File: config.mk
export PLATFORM = ihp-sg13g2
export DESIGN_NAME = count8d
export DESIGN_NICKNAME = d
export VERILOG_FILES = /design/src/rtl/count8d_pkg.sv /design/src/rtl/count8d_ctrl.sv /design/src/rtl/count8d.sv
export SDC_FILE = /design/constraint.sdc
export NUM_CORES = 1
export LEC_CHECK = 0
export BUFFER_PORTS_ARGS = -buffer_cell sg13g2_buf_4
export CAP_MARGIN = 20
export CORE_AREA = 18 18 81 84
export DETAILED_ROUTE_END_ITERATION = 10
export DIE_AREA = 0 0 99 102
export PLACE_DENSITY = 0.75
export REMOVE_ABC_BUFFERS = 1
export SETUP_SLACK_MARGIN = 0.2
export SYNTH_ARGS = -nofsm -noshare
export SYNTH_HDL_FRONTEND = slang
export SYNTH_SLANG_ARGS = --single-unit
File: constraint.sdc
create_clock -name Clk -period 2.9 [get_ports Clk]
set_input_delay 0.29 -clock Clk [delete_from_list [all_inputs] [get_ports Clk]]
set_output_delay 0.29 -clock Clk [all_outputs]
set_load 0.05 [all_outputs]
File: src/rtl/count8d_pkg.sv
// Shared definitions for the count8d loadable down counter: mode and
// one-shot state encodings, the counter width, and the Din mux select.
package count8d_pkg;

    localparam int CNT_W = 8;

    typedef enum logic [1:0] {
        MODE_WRAP    = 2'b00,
        MODE_RELOAD  = 2'b01,
        MODE_ONESHOT = 2'b10,
        MODE_RSVD    = 2'b11
    } mode_e;

    typedef enum logic {
        ST_RUN  = 1'b0,
        ST_DONE = 1'b1
    } state_e;

    // Source written into the counter bits when they are loaded rather than toggled.
    typedef enum logic [1:0] {
        DIN_LOAD   = 2'b00,
        DIN_RELOAD = 2'b01,
        DIN_ONES   = 2'b10
    } din_sel_e;

    // The reserved encoding decodes as wrap so an unexpected Mode cannot stall the counter.
    function automatic logic is_wrap_mode(input mode_e m);
        return (m == MODE_WRAP) || (m == MODE_RSVD);
    endfunction

endpackage

File: src/rtl/count8d_ctrl.sv
// Control slice of count8d: mode decode, one-shot FSM with the sticky Done
// flag, borrow gating, and selection of what the counter cells load.
module count8d_ctrl
    import count8d_pkg::*;
(
    input  logic       clk_i,
    input  logic       res_i,
    input  logic       en_i,
    input  logic       load_i,
    input  logic [1:0] mode_i,
    input  logic       zero_i,
    output logic       bo_o,
    output logic       done_o,
    output logic       din_we_o,
    output logic       dec_en_o,
    output din_sel_e   din_sel_o
);

    mode_e  mode;
    state_e state_q, state_d;
    logic   done_q, done_d;
    logic   oneshot_mode, reload_mode, wrap_mode;
    logic   stopped, live, terminal;

    assign mode = mode_e'(mode_i);

    // Mode decode and the gating shared by borrow and decrement.
    always_comb begin
        oneshot_mode = (mode == MODE_ONESHOT);
        reload_mode  = (mode == MODE_RELOAD);
        wrap_mode    = is_wrap_mode(mode);
        // A finished one-shot ignores En until it is reloaded or the mode changes.
        stopped      = oneshot_mode && (state_q == ST_DONE);
        // An enabled edge that neither reset nor load pre-empts.
        live         = en_i && !res_i && !load_i && !stopped;
        terminal     = live && zero_i;
    end

    assign bo_o     = terminal;
    assign dec_en_o = live && !zero_i;
    assign done_o   = done_q;

    // Cells take parallel data on a load, or on a terminal event that must not
    // simply hold (one-shot holds 0, so it needs no write).
    assign din_we_o = !res_i && (load_i || (terminal && (reload_mode || wrap_mode)));

    // Choose the parallel data source for the counter cells.
    always_comb begin
        // NOTE: every output of a combinational block gets a default first, so no path leaves it unassigned and no latch is inferred.
        din_sel_o = DIN_ONES;
        if (load_i) begin
            din_sel_o = DIN_LOAD;
        end else if (terminal && reload_mode) begin
            din_sel_o = DIN_RELOAD;
        end
    end

    // One-shot FSM next state and Done flag.
    always_comb begin
        state_d = state_q;
        done_d  = done_q;
        if (load_i) begin
            state_d = ST_RUN;
            done_d  = 1'b0;
        end else begin
            unique case (state_q)
                ST_RUN: begin
                    if (terminal && oneshot_mode) begin
                        state_d = ST_DONE;
                        done_d  = 1'b1;
                    end
                end
                ST_DONE: begin
                    if (!oneshot_mode) begin
                        state_d = ST_RUN;
                        done_d  = 1'b0;
                    end
                end
                default: begin
                    state_d = ST_RUN;
                    done_d  = 1'b0;
                end
            endcase
        end
    end

    // FSM state and Done registers with synchronous reset.
    always_ff @(posedge clk_i) begin
        // NOTE: sequential state uses non-blocking assignments so every register samples pre-edge values regardless of statement order.
        if (res_i) begin
            state_q <= ST_RUN;
            done_q  <= 1'b0;
        end else begin
            state_q <= state_d;
            done_q  <= done_d;
        end
    end

endmodule

File: src/rtl/count8d.sv
// count8d: loadable down counter with borrow output and wrap, auto-reload
// and one-shot modes. The count is built from per-bit toggle cells whose
// toggle enables form a borrow chain; cascades through Bo -> En.
module count8d
    import count8d_pkg::*;
#(
    parameter int WIDTH = CNT_W
) (
    input  logic             Clk,
    input  logic             Res,
    input  logic             En,
    input  logic             Load,
    input  logic [1:0]       Mode,
    input  logic [WIDTH-1:0] cnt_in,
    output logic [WIDTH-1:0] cnt,
    output logic             Zero,
    output logic             Bo,
    output logic             Done
);

    logic [WIDTH-1:0] cnt_q, cnt_d;
    logic [WIDTH-1:0] rld_q, rld_d;
    logic [WIDTH-1:0] din;
    logic [WIDTH-1:0] toggle_en;
    logic             din_we;
    logic             dec_en;
    din_sel_e         din_sel;

    count8d_ctrl u_ctrl (
        .clk_i     (Clk),
        .res_i     (Res),
        .en_i      (En),
        .load_i    (Load),
        .mode_i    (Mode),
        .zero_i    (Zero),
        .bo_o      (Bo),
        .done_o    (Done),
        .din_we_o  (din_we),
        .dec_en_o  (dec_en),
        .din_sel_o (din_sel)
    );

    assign cnt  = cnt_q;
    assign Zero = (cnt_q == '0);

    // Parallel data mux feeding every cell's Din.
    always_comb begin
        din = '1;
        unique case (din_sel)
            DIN_LOAD:   din = cnt_in;
            DIN_RELOAD: din = rld_q;
            DIN_ONES:   din = '1;
            default:    din = '1;
        endcase
    end

    // Borrow chain and per-bit toggle cells: bit i toggles when every lower
    // bit is already 0, the inverted dual of the up counter's carry chain.
    for (genvar i = 0; i < WIDTH; i++) begin : g_bit
        if (i == 0) begin : g_lsb
            assign toggle_en[i] = dec_en;
        end else begin : g_upper
            assign toggle_en[i] = dec_en && (cnt_q[i-1:0] == '0);
        end
        assign cnt_d[i] = din_we ? din[i] : (cnt_q[i] ^ toggle_en[i]);
    end

    assign rld_d = Load ? cnt_in : rld_q;

    // Count and reload registers; reset clears both, including the reload value.
    always_ff @(posedge Clk) begin
        if (Res) begin
            cnt_q <= '0;
            rld_q <= '0;
        end else begin
            cnt_q <= cnt_d;
            rld_q <= rld_d;
        end
    end

endmodule

==> results.json, run 1 <==
{
  "status": "complete, no violations",
  "rsz0062_at_grt": "false",
  "synth.area.top_cells": "dfrbpq_1 (45%), a21oi_1 (9.2%), nand2b_1 (4.6%), nor2b_1 (4.1%), nor4_1 (3.9%)",
  "fin_setup_tns_ns": 0,
  "worst_path_max_delay_cell": "nand4_1",
  "power.leakage_nw": 107,
  "hold_path_end": "rld_q[7]$_SDFFE_PP0P_",
  "cts_root_buf": "buf_2",
  "routabilityCongestion": 0.456,
  "clock_latency_ns": 0.19,
  "nets": 198,
  "antenna_found_initial": 0,
  "crit_path_start_kind": "flop",
  "drive_gt1_share_pct": 17.4,
  "synth_comb_area_leader": "simple AND/OR/NAND/NOR gates",
  "fmax_mhz": 714,
  "synth_compound_area_share_pct": 15.5,
  "post_cts_resized": 0,
  "vias": 1036,
  "drv_cap": 0,
  "synthToLayoutAreaGrowth_pct": 25.5,
  "drv_fanout": 0,
  "start_util_pct": 49.3,
  "syn_avg_cell_area_um2": 14.8,
  "wl_per_cell_um": 20.8,
  "cp_data_required_time_ns": 2.96,
  "worst_slew_pin_slew_ns": 0.357,
  "port-buffer-count": 24,
  "power_w": 0.000541,
  "drc_errors": 0,
  "ctsHoldBuffers": 0,
  "fin_cells": 184,
  "crit_fanout": 8,
  "hold_slack_ns": 0.270,
  "grt_pass1_wl_um": 6140,
  "slowest_delay_ns": 0.34,
  "dp_cells": 177,
  "synthesis.area_um2": 1980,
  "arrival_ns": 1.46,
  "grt_max_degree": 9,
  "cts_tree": "done",
  "cts_buffers": 5,
  "synth_cells": 134,
  "ys_warn_count": 1,
  "clock_sinks": 18,
  "synth-simple-area-share_pct": 30.2,
  "seqCellArea_um2": 882,
  "worstHoldPathType": "input pin to flop",
  "worstSetupPathType": "flop to flop",
  "cts_buffer_depth": 2,
  "ant_nets": 0,
  "rows": 17,
  "final.setup.worst_slack_ns": 1.50,
  "path_cells": "nor3_1 -> nand3_1 -> inv_1 -> nand4_1 -> o21ai_1 -> a21oi_1",
  "grt_overflow": 0,
  "synth_top_area_share_pct": 44.6,
  "final_cell_mix": "buf_4 (24), a21oi_1 (20), dfrbpq_1 (18), tiehi (18), inv_1 (11)",
  "rr_startpoint": "cnt[4]$_SDFF_PP0_",
  "dieArea_um2": 10100,
  "hpwl_um": 3140,
  "ys_seq_elements": 18,
  "final_common_cell": "buf_4",
  "io_pins": 25,
  "setup_viol_count_final": 0,
  "fp.dieH_um": 102,
  "htreeDepth": 2,
  "finalMaxSlewViolations": 0,
  "antenna_cells": 0,
  "yosysSeqAreaShare_pct": 44.6,
  "peakVddDrop_v": 0.00222,
  "ys_types": 27,
  "fin_skew_ns": 0.00489,
  "gr-usage-all-layers_pct": 5.63,
  "vias_per_cell": 5.63,
  "first_pass_iters": 4,
  "hold_viol_final": 0,
  "clk_pin_slew_ns": 0.05,
  "yosys.area.top_type": "dfrbpq_1",
  "fillers": 228,
  "multiInputGateArea_um2": 958,
  "die_w_um": 99,
  "drtIter0Drc": 82,
  "min_from": "cnt_in[7]",
  "timing.final.crit_share_pct": 48.3,
  "core_um2": 4010,
  "relSlewSlack_pct": 85.8,
  "r2r-end": "cnt[4]$_SDFF_PP0_",
  "synth.area.mux_share_pct": 2.75,
  "reg2reg_depth": 6,
  "grt_pass1_vias": 996,
  "synth_xor_xnor_area_share_pct": 0,
  "taps": 0,
  "period_minus_slack_ns": 1.40,
  "detail_route.wirelength_um": 3830,
  "whs_path_depth": 3,
  "post-cts-setup-buffers": 0,
  "r2r_setup_slack_ns": 1.50,
  "cp-end-kind": "flop",
  "powerDensity_nw_per_um2": 218,
  "dp_slack_ns": 1.48
}
[routing by layer]
metal	up-vias	routed length, µm	track usage [%]
Metal5	-	0	0
Metal2	455	2190	15.5
Metal1	557	-	-
Metal3	24	1500	7.80
Metal4	0	140	0
[cell type report]
type / instances / share of cell area [%]
multi-input cells: 100 / 38.6
inverters: 9 / 1.97
repair buffers: 32 / 16.4
clock inverters: 2 / 0.439
flip-flops and latches: 18 / 35.5
clock buffers: 5 / 1.83
tie cells: 18 / 5.26
[metrics by stage]
stage               utilization (%)  cell area (µm²)
finish                         61.9             2480
global route                   61.9             2480
CTS                            61.9             2480
detailed placement             60.5             2430
global placement               60.5             2430
floorplan                         -             2020
[cell usage after synthesis]
| cell type | instances |
|---|---|
| a21o_1 | 1 |
| a21oi_1 | 20 |
| a21oi_2 | 1 |
| a221oi_1 | 1 |
| a22oi_1 | 1 |
| and2_1 | 2 |
| buf_1 | 5 |
| buf_16 | 1 |
| dfrbpq_1 | 18 |
| inv_1 | 9 |
| mux2_1 | 3 |
| nand2_1 | 10 |
| nand2b_1 | 10 |
| nand3_1 | 2 |
| nand3b_1 | 2 |
| nand4_1 | 3 |
| nor2_1 | 10 |
| nor2_2 | 1 |
| nor2b_1 | 9 |
| nor3_1 | 5 |
| nor3_2 | 1 |
| nor4_1 | 7 |
| o21ai_1 | 8 |
| or2_1 | 1 |
| or3_1 | 1 |
| or4_1 | 1 |
| tiehi | 1 |
[worst max-delay path by stage]
stage                                 start                end  slack (ns)  cells after the start
after CTS                 cnt[4]$_SDFF_PP0_  cnt[4]$_SDFF_PP0_        1.48                      6
after detailed placement               Load  cnt[5]$_SDFF_PP0_        1.48                      6
final                     cnt[4]$_SDFF_PP0_  cnt[4]$_SDFF_PP0_        1.50                      6
after floorplan           cnt[3]$_SDFF_PP0_  cnt[5]$_SDFF_PP0_        1.37                      6
after global placement                 Load  cnt[5]$_SDFF_PP0_        1.52                      6
after global routing      cnt[4]$_SDFF_PP0_  cnt[1]$_SDFF_PP0_        1.32                      6
[flip-flops by register name, indices dropped and copies added (netlist names)]
register        flops
u_ctrl.done_o       1
cnt                 8
rld_q               8
u_ctrl.state_q      1
[critical path: cells and delay by family, from the launching register on]
| kind | cells | cell delay, ns |
|---|---|---|
| simple gates | 3 | 0.66 |
| flops | 1 | 0.25 |
| compound gates | 2 | 0.25 |
| buf+inv | 1 | 0.12 |
[kinds of logic (layout without fill, tap and decap cells)]
family,count (synthesis),in the layout
AND/OR/NAND/NOR,65,65
other,1,18
buffers and inverters,15,48
AO/OA/AOI/OAI,32,32
flip-flops,18,18
multiplexers,3,3
[power breakdown]
group          internal (W)  switching [W]
Combinational     0.0000392      0.0000516
Clock             0.0000363      0.0000544
Sequential         0.000350     0.00000919
Note: power is estimated with default switching activity, not from simulation.
==> run 2, diff against run 1 <==
clock period = 1.3 ns   (was 2.9 ns; I/O delays follow)
==> run 2 against run 1 <==
  * Global-route usage grew 0.67 points
  * Critical path depth grew 1
  * Via count grew 6.9%
  * Maximum frequency grew 27%
  * Sequential share of layout area shrank 2.1 points
  * Sequential power grew 120%
  * Setup slack lost 1.3 ns
  * Register-to-register slack lost 1.3 ns
  * Clock skew shrank 0.0015 ns
  * Sequential cell count is the same
  * Die area is the same
  * Critical endpoint is now u_ctrl.state_q$_SDFF_PP0_
==> results.json, run 2 (same netlist as run 1, synthesis figures left out) <==
{
  "status": "complete, no violations",
  "p_seq_share_pct": 64.8,
  "r2r_setup_slack_ns": 0.20,
  "detail_route.wirelength_um": 4090,
  "cp-end-kind": "flop",
  "nets": 212,
  "drive_gt1_share_pct": 25.3,
  "cts_buffer_depth": 2,
  "hold_path_end": "rld_q[7]$_SDFFE_PP0P_",
  "fillers": 212,
  "p_clk_share_pct": 16.4,
  "cts_root_buf": "buf_2",
  "power.leakage_nw": 99.4,
  "synthToLayoutAreaGrowth_pct": 34.6,
  "rsz0062_at_grt": "true",
  "relSlewSlack_pct": 91.7,
  "crit_family": "simple AND/OR/NAND/NOR gates",
  "htreeDepth": 2,
  "whs_path_depth": 3,
  "worstSetupPathType": "flop to flop",
  "clk_pin_slew_ns": 0.06,
  "final_cell_mix": "buf_4 (26), a21oi_1 (20), tiehi (18)",
  "cts_buffers": 5,
  "min_from": "cnt_in[7]",
  "slowest_delay_ns": 0.20,
  "peakVddDrop_v": 0.00284,
  "timing.final.crit_share_pct": 84.6,
  "period_minus_slack_ns": 1.10,
  "dr_wl_metal4_um": 146,
  "fin_skew_ns": 0.00340,
  "drtIter0Drc": 116,
  "antenna_found_initial": 0,
  "p_int_w": 0.000967,
  "cp_data_required_time_ns": 1.31,
  "vias_per_cell": 5.59,
  "p_sw_w": 0.000266,
  "grt_max_degree": 9,
  "hpwl_um": 3140,
  "clock_sinks": 18,
  "hold_slack_ns": 0.115,
  "cts_tree": "done",
  "path_cells": "nor3_2 -> nand3_1 -> buf_4 -> inv_4 -> and2_1 -> nor2_1 -> nor4_1",
  "finalMaxSlewViolations": 0,
  "final_common_cell": "buf_4",
  "routabilityCongestion": 0.467,
  "grt_pass1_vias": 1107,
  "routedLengthmetal2_um": 2400,
  "fp.dieH_um": 102,
  "rows": 17,
  "core_um2": 4010,
  "crit_path_start_kind": "flop",
  "worst_slew_pin_slew_ns": 0.209,
  "clock_latency_ns": 0.18,
  "worst_path_max_delay_cell": "dfrbpq_2",
  "first_pass_iters": 4,
  "dieArea_um2": 10100,
  "drv_cap": 0,
  "seqCellArea_um2": 891,
  "pwr-share-comb_pct": 18.8,
  "reg2reg_depth": 7,
  "gr-usage-all-layers_pct": 6.30,
  "multiInputGateArea_um2": 987,
  "grt_overflow": 0,
  "start_util_pct": 49.3,
  "arrival_ns": 1.11,
  "drc_errors": 0,
  "antenna_cells": 0,
  "switching_share_pct": 21.6,
  "fmax_mhz": 909,
  "powerDensity_nw_per_um2": 463,
  "wl_per_cell_um": 20.7,
  "fin_setup_tns_ns": 0,
  "critPathBufInv": 2,
  "grt_pass1_wl_um": 7010,
  "setup_viol_count_final": 0,
  "worstHoldPathType": "input pin to flop",
  "rr_startpoint": "cnt[2]$_SDFF_PP0_",
  "ant_nets": 0,
  "io_pins": 25,
  "wl_metal3_um": 1500,
  "taps": 0,
  "drv_fanout": 0,
  "vias": 1107,
  "die_w_um": 99,
  "crit_fanout": 4,
  "hold_viol_final": 0,
  "r2r-end": "u_ctrl.state_q$_SDFF_PP0_",
  "ctsHoldBuffers": 0,
  "port-buffer-count": 24
}
-- run 2: cell count changes in the layout (fill, tap and decap cells not counted), sizes merged --
cell  previous run  this run
buf             37        51
-- run 2: metal layers --
| metal | up-vias | part of all wire [%] | track usage, % |
|---|---|---|---|
| Metal1 | 585 | - | - |
| Metal2 | 480 | 59 | 17.3 |
| Metal3 | 37 | 37 | 8.62 |
| Metal4 | 5 | 3.6 | 0.188 |
| Metal5 | - | 0.90 | 0 |
-- run 2: power by group through the flow --
stage | Combinational (W) | Clock [W] | Sequential, W
4_1_cts | 0.000223 | 0.000212 | 0.000797
6_report | 0.000232 | 0.000202 | 0.000799
5_1_grt | 0.000254 | 0.000237 | 0.000799
2_1_floorplan | 0.0000858 | 0 | 0.000839
3_5_place_dp | 0.000206 | 0 | 0.000809
3_3_place_gp | 0.000202 | 0 | 0.000808
-- run 2: worst max path at each step --
stage	start	endpoint	slack [ns]	cells after the start
after global placement	cnt[5]$_SDFF_PP0_	cnt[5]$_SDFF_PP0_	0.13	7
after CTS	cnt[1]$_SDFF_PP0_	cnt[5]$_SDFF_PP0_	0.21	8
after detailed placement	cnt[5]$_SDFF_PP0_	cnt[6]$_SDFF_PP0_	0.08	7
after floorplan	cnt[3]$_SDFF_PP0_	cnt[5]$_SDFF_PP0_	-0.23	6
final	cnt[2]$_SDFF_PP0_	u_ctrl.state_q$_SDFF_PP0_	0.20	7
after global routing	cnt[2]$_SDFF_PP0_	cnt[7]$_SDFF_PP0_	0.11	6
-- run 2: worst min-delay path, stage by stage --
cell	delay (ns)
buf_4	0.06
nand2_1	0.03
a21oi_1	0.05
-- run 2: area by class of cell --
class / count / area share (%)
multi-input combinational: 100 / 37.1
sequential: 18 / 33.5
timing repair buffer: 46 / 20.4
tie: 18 / 4.91
inverter: 9 / 2.04
clock buffer: 5 / 1.70
clock inverter: 2 / 0.409
-- run 2: through the flow --
| step | utilization, % | instances | area [µm²] | worst slack (ns) | power (W) |
|---|---|---|---|---|---|
| floorplan | - | 145 | 2020 | -0.226 | 0.000925 |
| CTS | 65.0 | 194 | 2610 | 0.207 | 0.00123 |
| global placement | 61.2 | 181 | 2450 | 0.132 | 0.00101 |
| detailed placement | 61.2 | 181 | 2450 | 0.0834 | 0.00102 |
| finish | 66.4 | 198 | 2660 | 0.200 | 0.00123 |
| global route | 66.4 | 198 | 2660 | 0.112 | 0.00129 |
-- run 2: repair_timing --
action / 4_1_cts / 5_1_grt
setup buffers: 6 / 4
setup endpoints to repair: 11 / 11
pin swaps: 4 / 9
endpoints found under the hold margin: 0 / 0
gates resized for setup: 13 / 5
==> run 3, diff against run 2 <==
ABC_AREA = 1   (was not set)
clock period = 1.1 ns   (was 1.3 ns; I/O delays follow)
==> run 3 against run 2 <==
  * Via count increased by 3.3%
  * Setup slack got worse by 0.20 ns
  * Clock power rose by 21%
  * Final area grew 3.0%
  * Clock skew grew 0.00054 ns
  * Hold slack lost 0.013 ns
  * Critical endpoint is now cnt[6]$_SDFF_PP0_
  * Largest cell class unchanged
  * Highest routed layer is now Metal4
==> results.json, run 3 <==
{
  "grt_pass1_vias": 1126,
  "dp_slack_ns": -0.110,
  "wl_per_cell_um": 19.7,
  "worstHoldPathType": "input pin to flop",
  "antenna_cells": 0,
  "htreeDepth": 2,
  "synth.most_common_cell": "nand2_1",
  "pwr-share-comb_pct": 19.2,
  "yosys.area.top_type": "dfrbpq_1",
  "gr-usage-all-layers_pct": 6.21,
  "yosysSeqAreaShare_pct": 45.2,
  "fmax_mhz": 909,
  "vias_per_cell": 5.22,
  "rows": 17,
  "dieArea_um2": 10100,
  "cts_root_buf": "buf_2",
  "antenna_found_initial": 0,
  "final_common_cell": "nand2_1",
  "drive_gt1_share_pct": 29.2,
  "final_area_um2": 2740,
  "crit_fanout": 4,
  "status": "complete, no violations",
  "clock_sinks": 18,
  "synth_top_flop_cell": "dfrbpq_1",
  "fin_setup_tns_ns": 0,
  "wl_metal3_um": 1650,
  "fin_skew_ns": 0.00394,
  "period_minus_slack_ns": 1.10,
  "ys_warn_count": 1,
  "routabilityCongestion": 0.474,
  "core_um2": 4010,
  "start_util_pct": 48.6,
  "synth_cells": 145,
  "arrival_ns": 1.16,
  "hpwl_um": 3320,
  "worstSetupPathType": "flop to flop",
  "fp.dieH_um": 102,
  "p_int_w": 0.00114,
  "taps": 0,
  "timing.final.crit_share_pct": 100,
  "synthToLayoutAreaGrowth_pct": 40.6,
  "cp-end-kind": "flop",
  "clock_latency_ns": 0.19,
  "cts_tree": "done",
  "p_seq_share_pct": 64.2,
  "port-buffer-count": 24,
  "ant_nets": 0,
  "first_pass_iters": 4,
  "cp_data_required_time_ns": 1.16,
  "clk_pin_slew_ns": 0.06,
  "peakVddDrop_v": 0.00460,
  "powerDensity_nw_per_um2": 535,
  "p_clk_share_pct": 16.6,
  "drc_errors": 0,
  "final_cell_mix": "nand2_1 (37), buf_1 (24), buf_4 (23)",
  "postPlaceCellArea_um2": 2510,
  "power.leakage_nw": 92.9,
  "hold_viol_final": 0,
  "cts_buffers": 5,
  "synth_common_cells": "nand2_1 (40), dfrbpq_1 (18), inv_1 (14)",
  "detail_route.wirelength_um": 4310,
  "synthesis.area_um2": 1950,
  "p_sw_w": 0.000326,
  "grt_overflow": 0,
  "routedLengthmetal2_um": 2480,
  "ys_seq_elements": 18,
  "cts_buffer_depth": 2,
  "switching_share_pct": 22.3,
  "grt_max_degree": 8,
  "setup_viol_count_final": 0,
  "grt_pass1_wl_um": 6900,
  "crit_path_start_kind": "flop",
  "vias": 1143,
  "worst_slew_pin_slew_ns": 0.188,
  "dr_wl_metal4_um": 181,
  "ctsHoldBuffers": 0,
  "synth_top_area_share_pct": 45.2,
  "rsz0062_at_grt": "true",
  "syn_avg_cell_area_um2": 13.5,
  "io_pins": 25,
  "drv_fanout": 0,
  "ys_types": 23,
  "final.setup.worst_slack_ns": 0.000247,
  "finalMaxSlewViolations": 0,
  "drv_cap": 0,
  "drtIter0Drc": 69,
  "nets": 233,
  "die_w_um": 99,
  "relSlewSlack_pct": 92.5,
  "synth.area.top_cells": "dfrbpq_1 (45%), nand2_1 (15%), a21oi_1 (5.6%), nor2_1 (4.8%), nand3_1 (4.2%)"
}
==> run 3: path summary, 6_finish.rpt <==
check / depth (start not counted) / slack (ns) / start / end
worst min register to register: 1 / 0.29 / u_ctrl.state_q$_SDFF_PP0_ / u_ctrl.done_o$_SDFFE_PP0P_
worst max-delay path: 9 / 0.0002 / cnt[4]$_SDFF_PP0_ / cnt[6]$_SDFF_PP0_
worst min-delay path: 3 / 0.10 / cnt_in[0] / rld_q[0]$_SDFFE_PP0P_
worst max register to register: 9 / 0.0002 / cnt[4]$_SDFF_PP0_ / cnt[6]$_SDFF_PP0_
==> run 3: layout make-up <==
type	instances	area, µm²
clock buffers	5	45.4
multi-input cells	108	985
flip-flops and latches	18	894
clock inverters	2	10.9
repair buffers	53	591
tie cells	18	131
inverters	15	83.5
fillers	222	1270
==> run 3: critical path, stage by stage (launching register included) <==
cell      delay, ns
dfrbpq_2       0.20
nor2_2         0.07
nand2_2        0.07
nor2_2         0.10
buf_1          0.09
buf_1          0.08
nand4_1        0.13
nand3_1        0.07
nand2_1        0.09
a21oi_2        0.09
==> run 3: cells by family after synthesis <==
family	Yosys count	share of synthesized area (%)
other	1	0.372
buffers and inverters	18	6.60
AO/OA/AOI/OAI	22	10.6
AND/OR/NAND/NOR	85	36.5
flip-flops	18	45.2
XOR/XNOR	1	0.744
==> run 3: layer usage <==
| metal | track usage (%) | up-vias | part of all wire [%] |
|---|---|---|---|
| Metal1 | - | 612 | - |
| Metal2 | 16.6 | 492 | 58 |
| Metal3 | 8.92 | 39 | 38 |
| Metal4 | 0.0470 | 0 | 4.2 |
| Metal5 | 0 | - | 0 |
==> run 3: metrics by stage <==
step / hold slack [ns] / power (W) / util (%) / std cells
floorplan: 0.163 / 0.00109 / - / 159
global route: 0.108 / 0.00153 / 68.4 / 219
global placement: 0.274 / 0.00119 / 62.7 / 202
detailed placement: 0.289 / 0.00120 / 62.7 / 202
finish: 0.102 / 0.00147 / 68.4 / 219
CTS: 0.107 / 0.00145 / 66.7 / 214
==> run 3: timing repair <==
action                                  in CTS  in global routing
endpoints found under the setup margin      12                 12
pin swaps                                    9                  7
hold endpoints to repair                     0                  0
setup buffers                                5                  5
resized for setup                           14                 11
==> run 3: power by group through the flow <==
stage          logic (W)  clock network (W)  registers (W)
2_1_floorplan   0.000102                  0       0.000986
5_1_grt         0.000309           0.000277       0.000941
6_report        0.000282           0.000244       0.000941
3_5_place_dp    0.000251                  0       0.000949
4_1_cts         0.000268           0.000247       0.000937
3_3_place_gp    0.000246                  0       0.000948
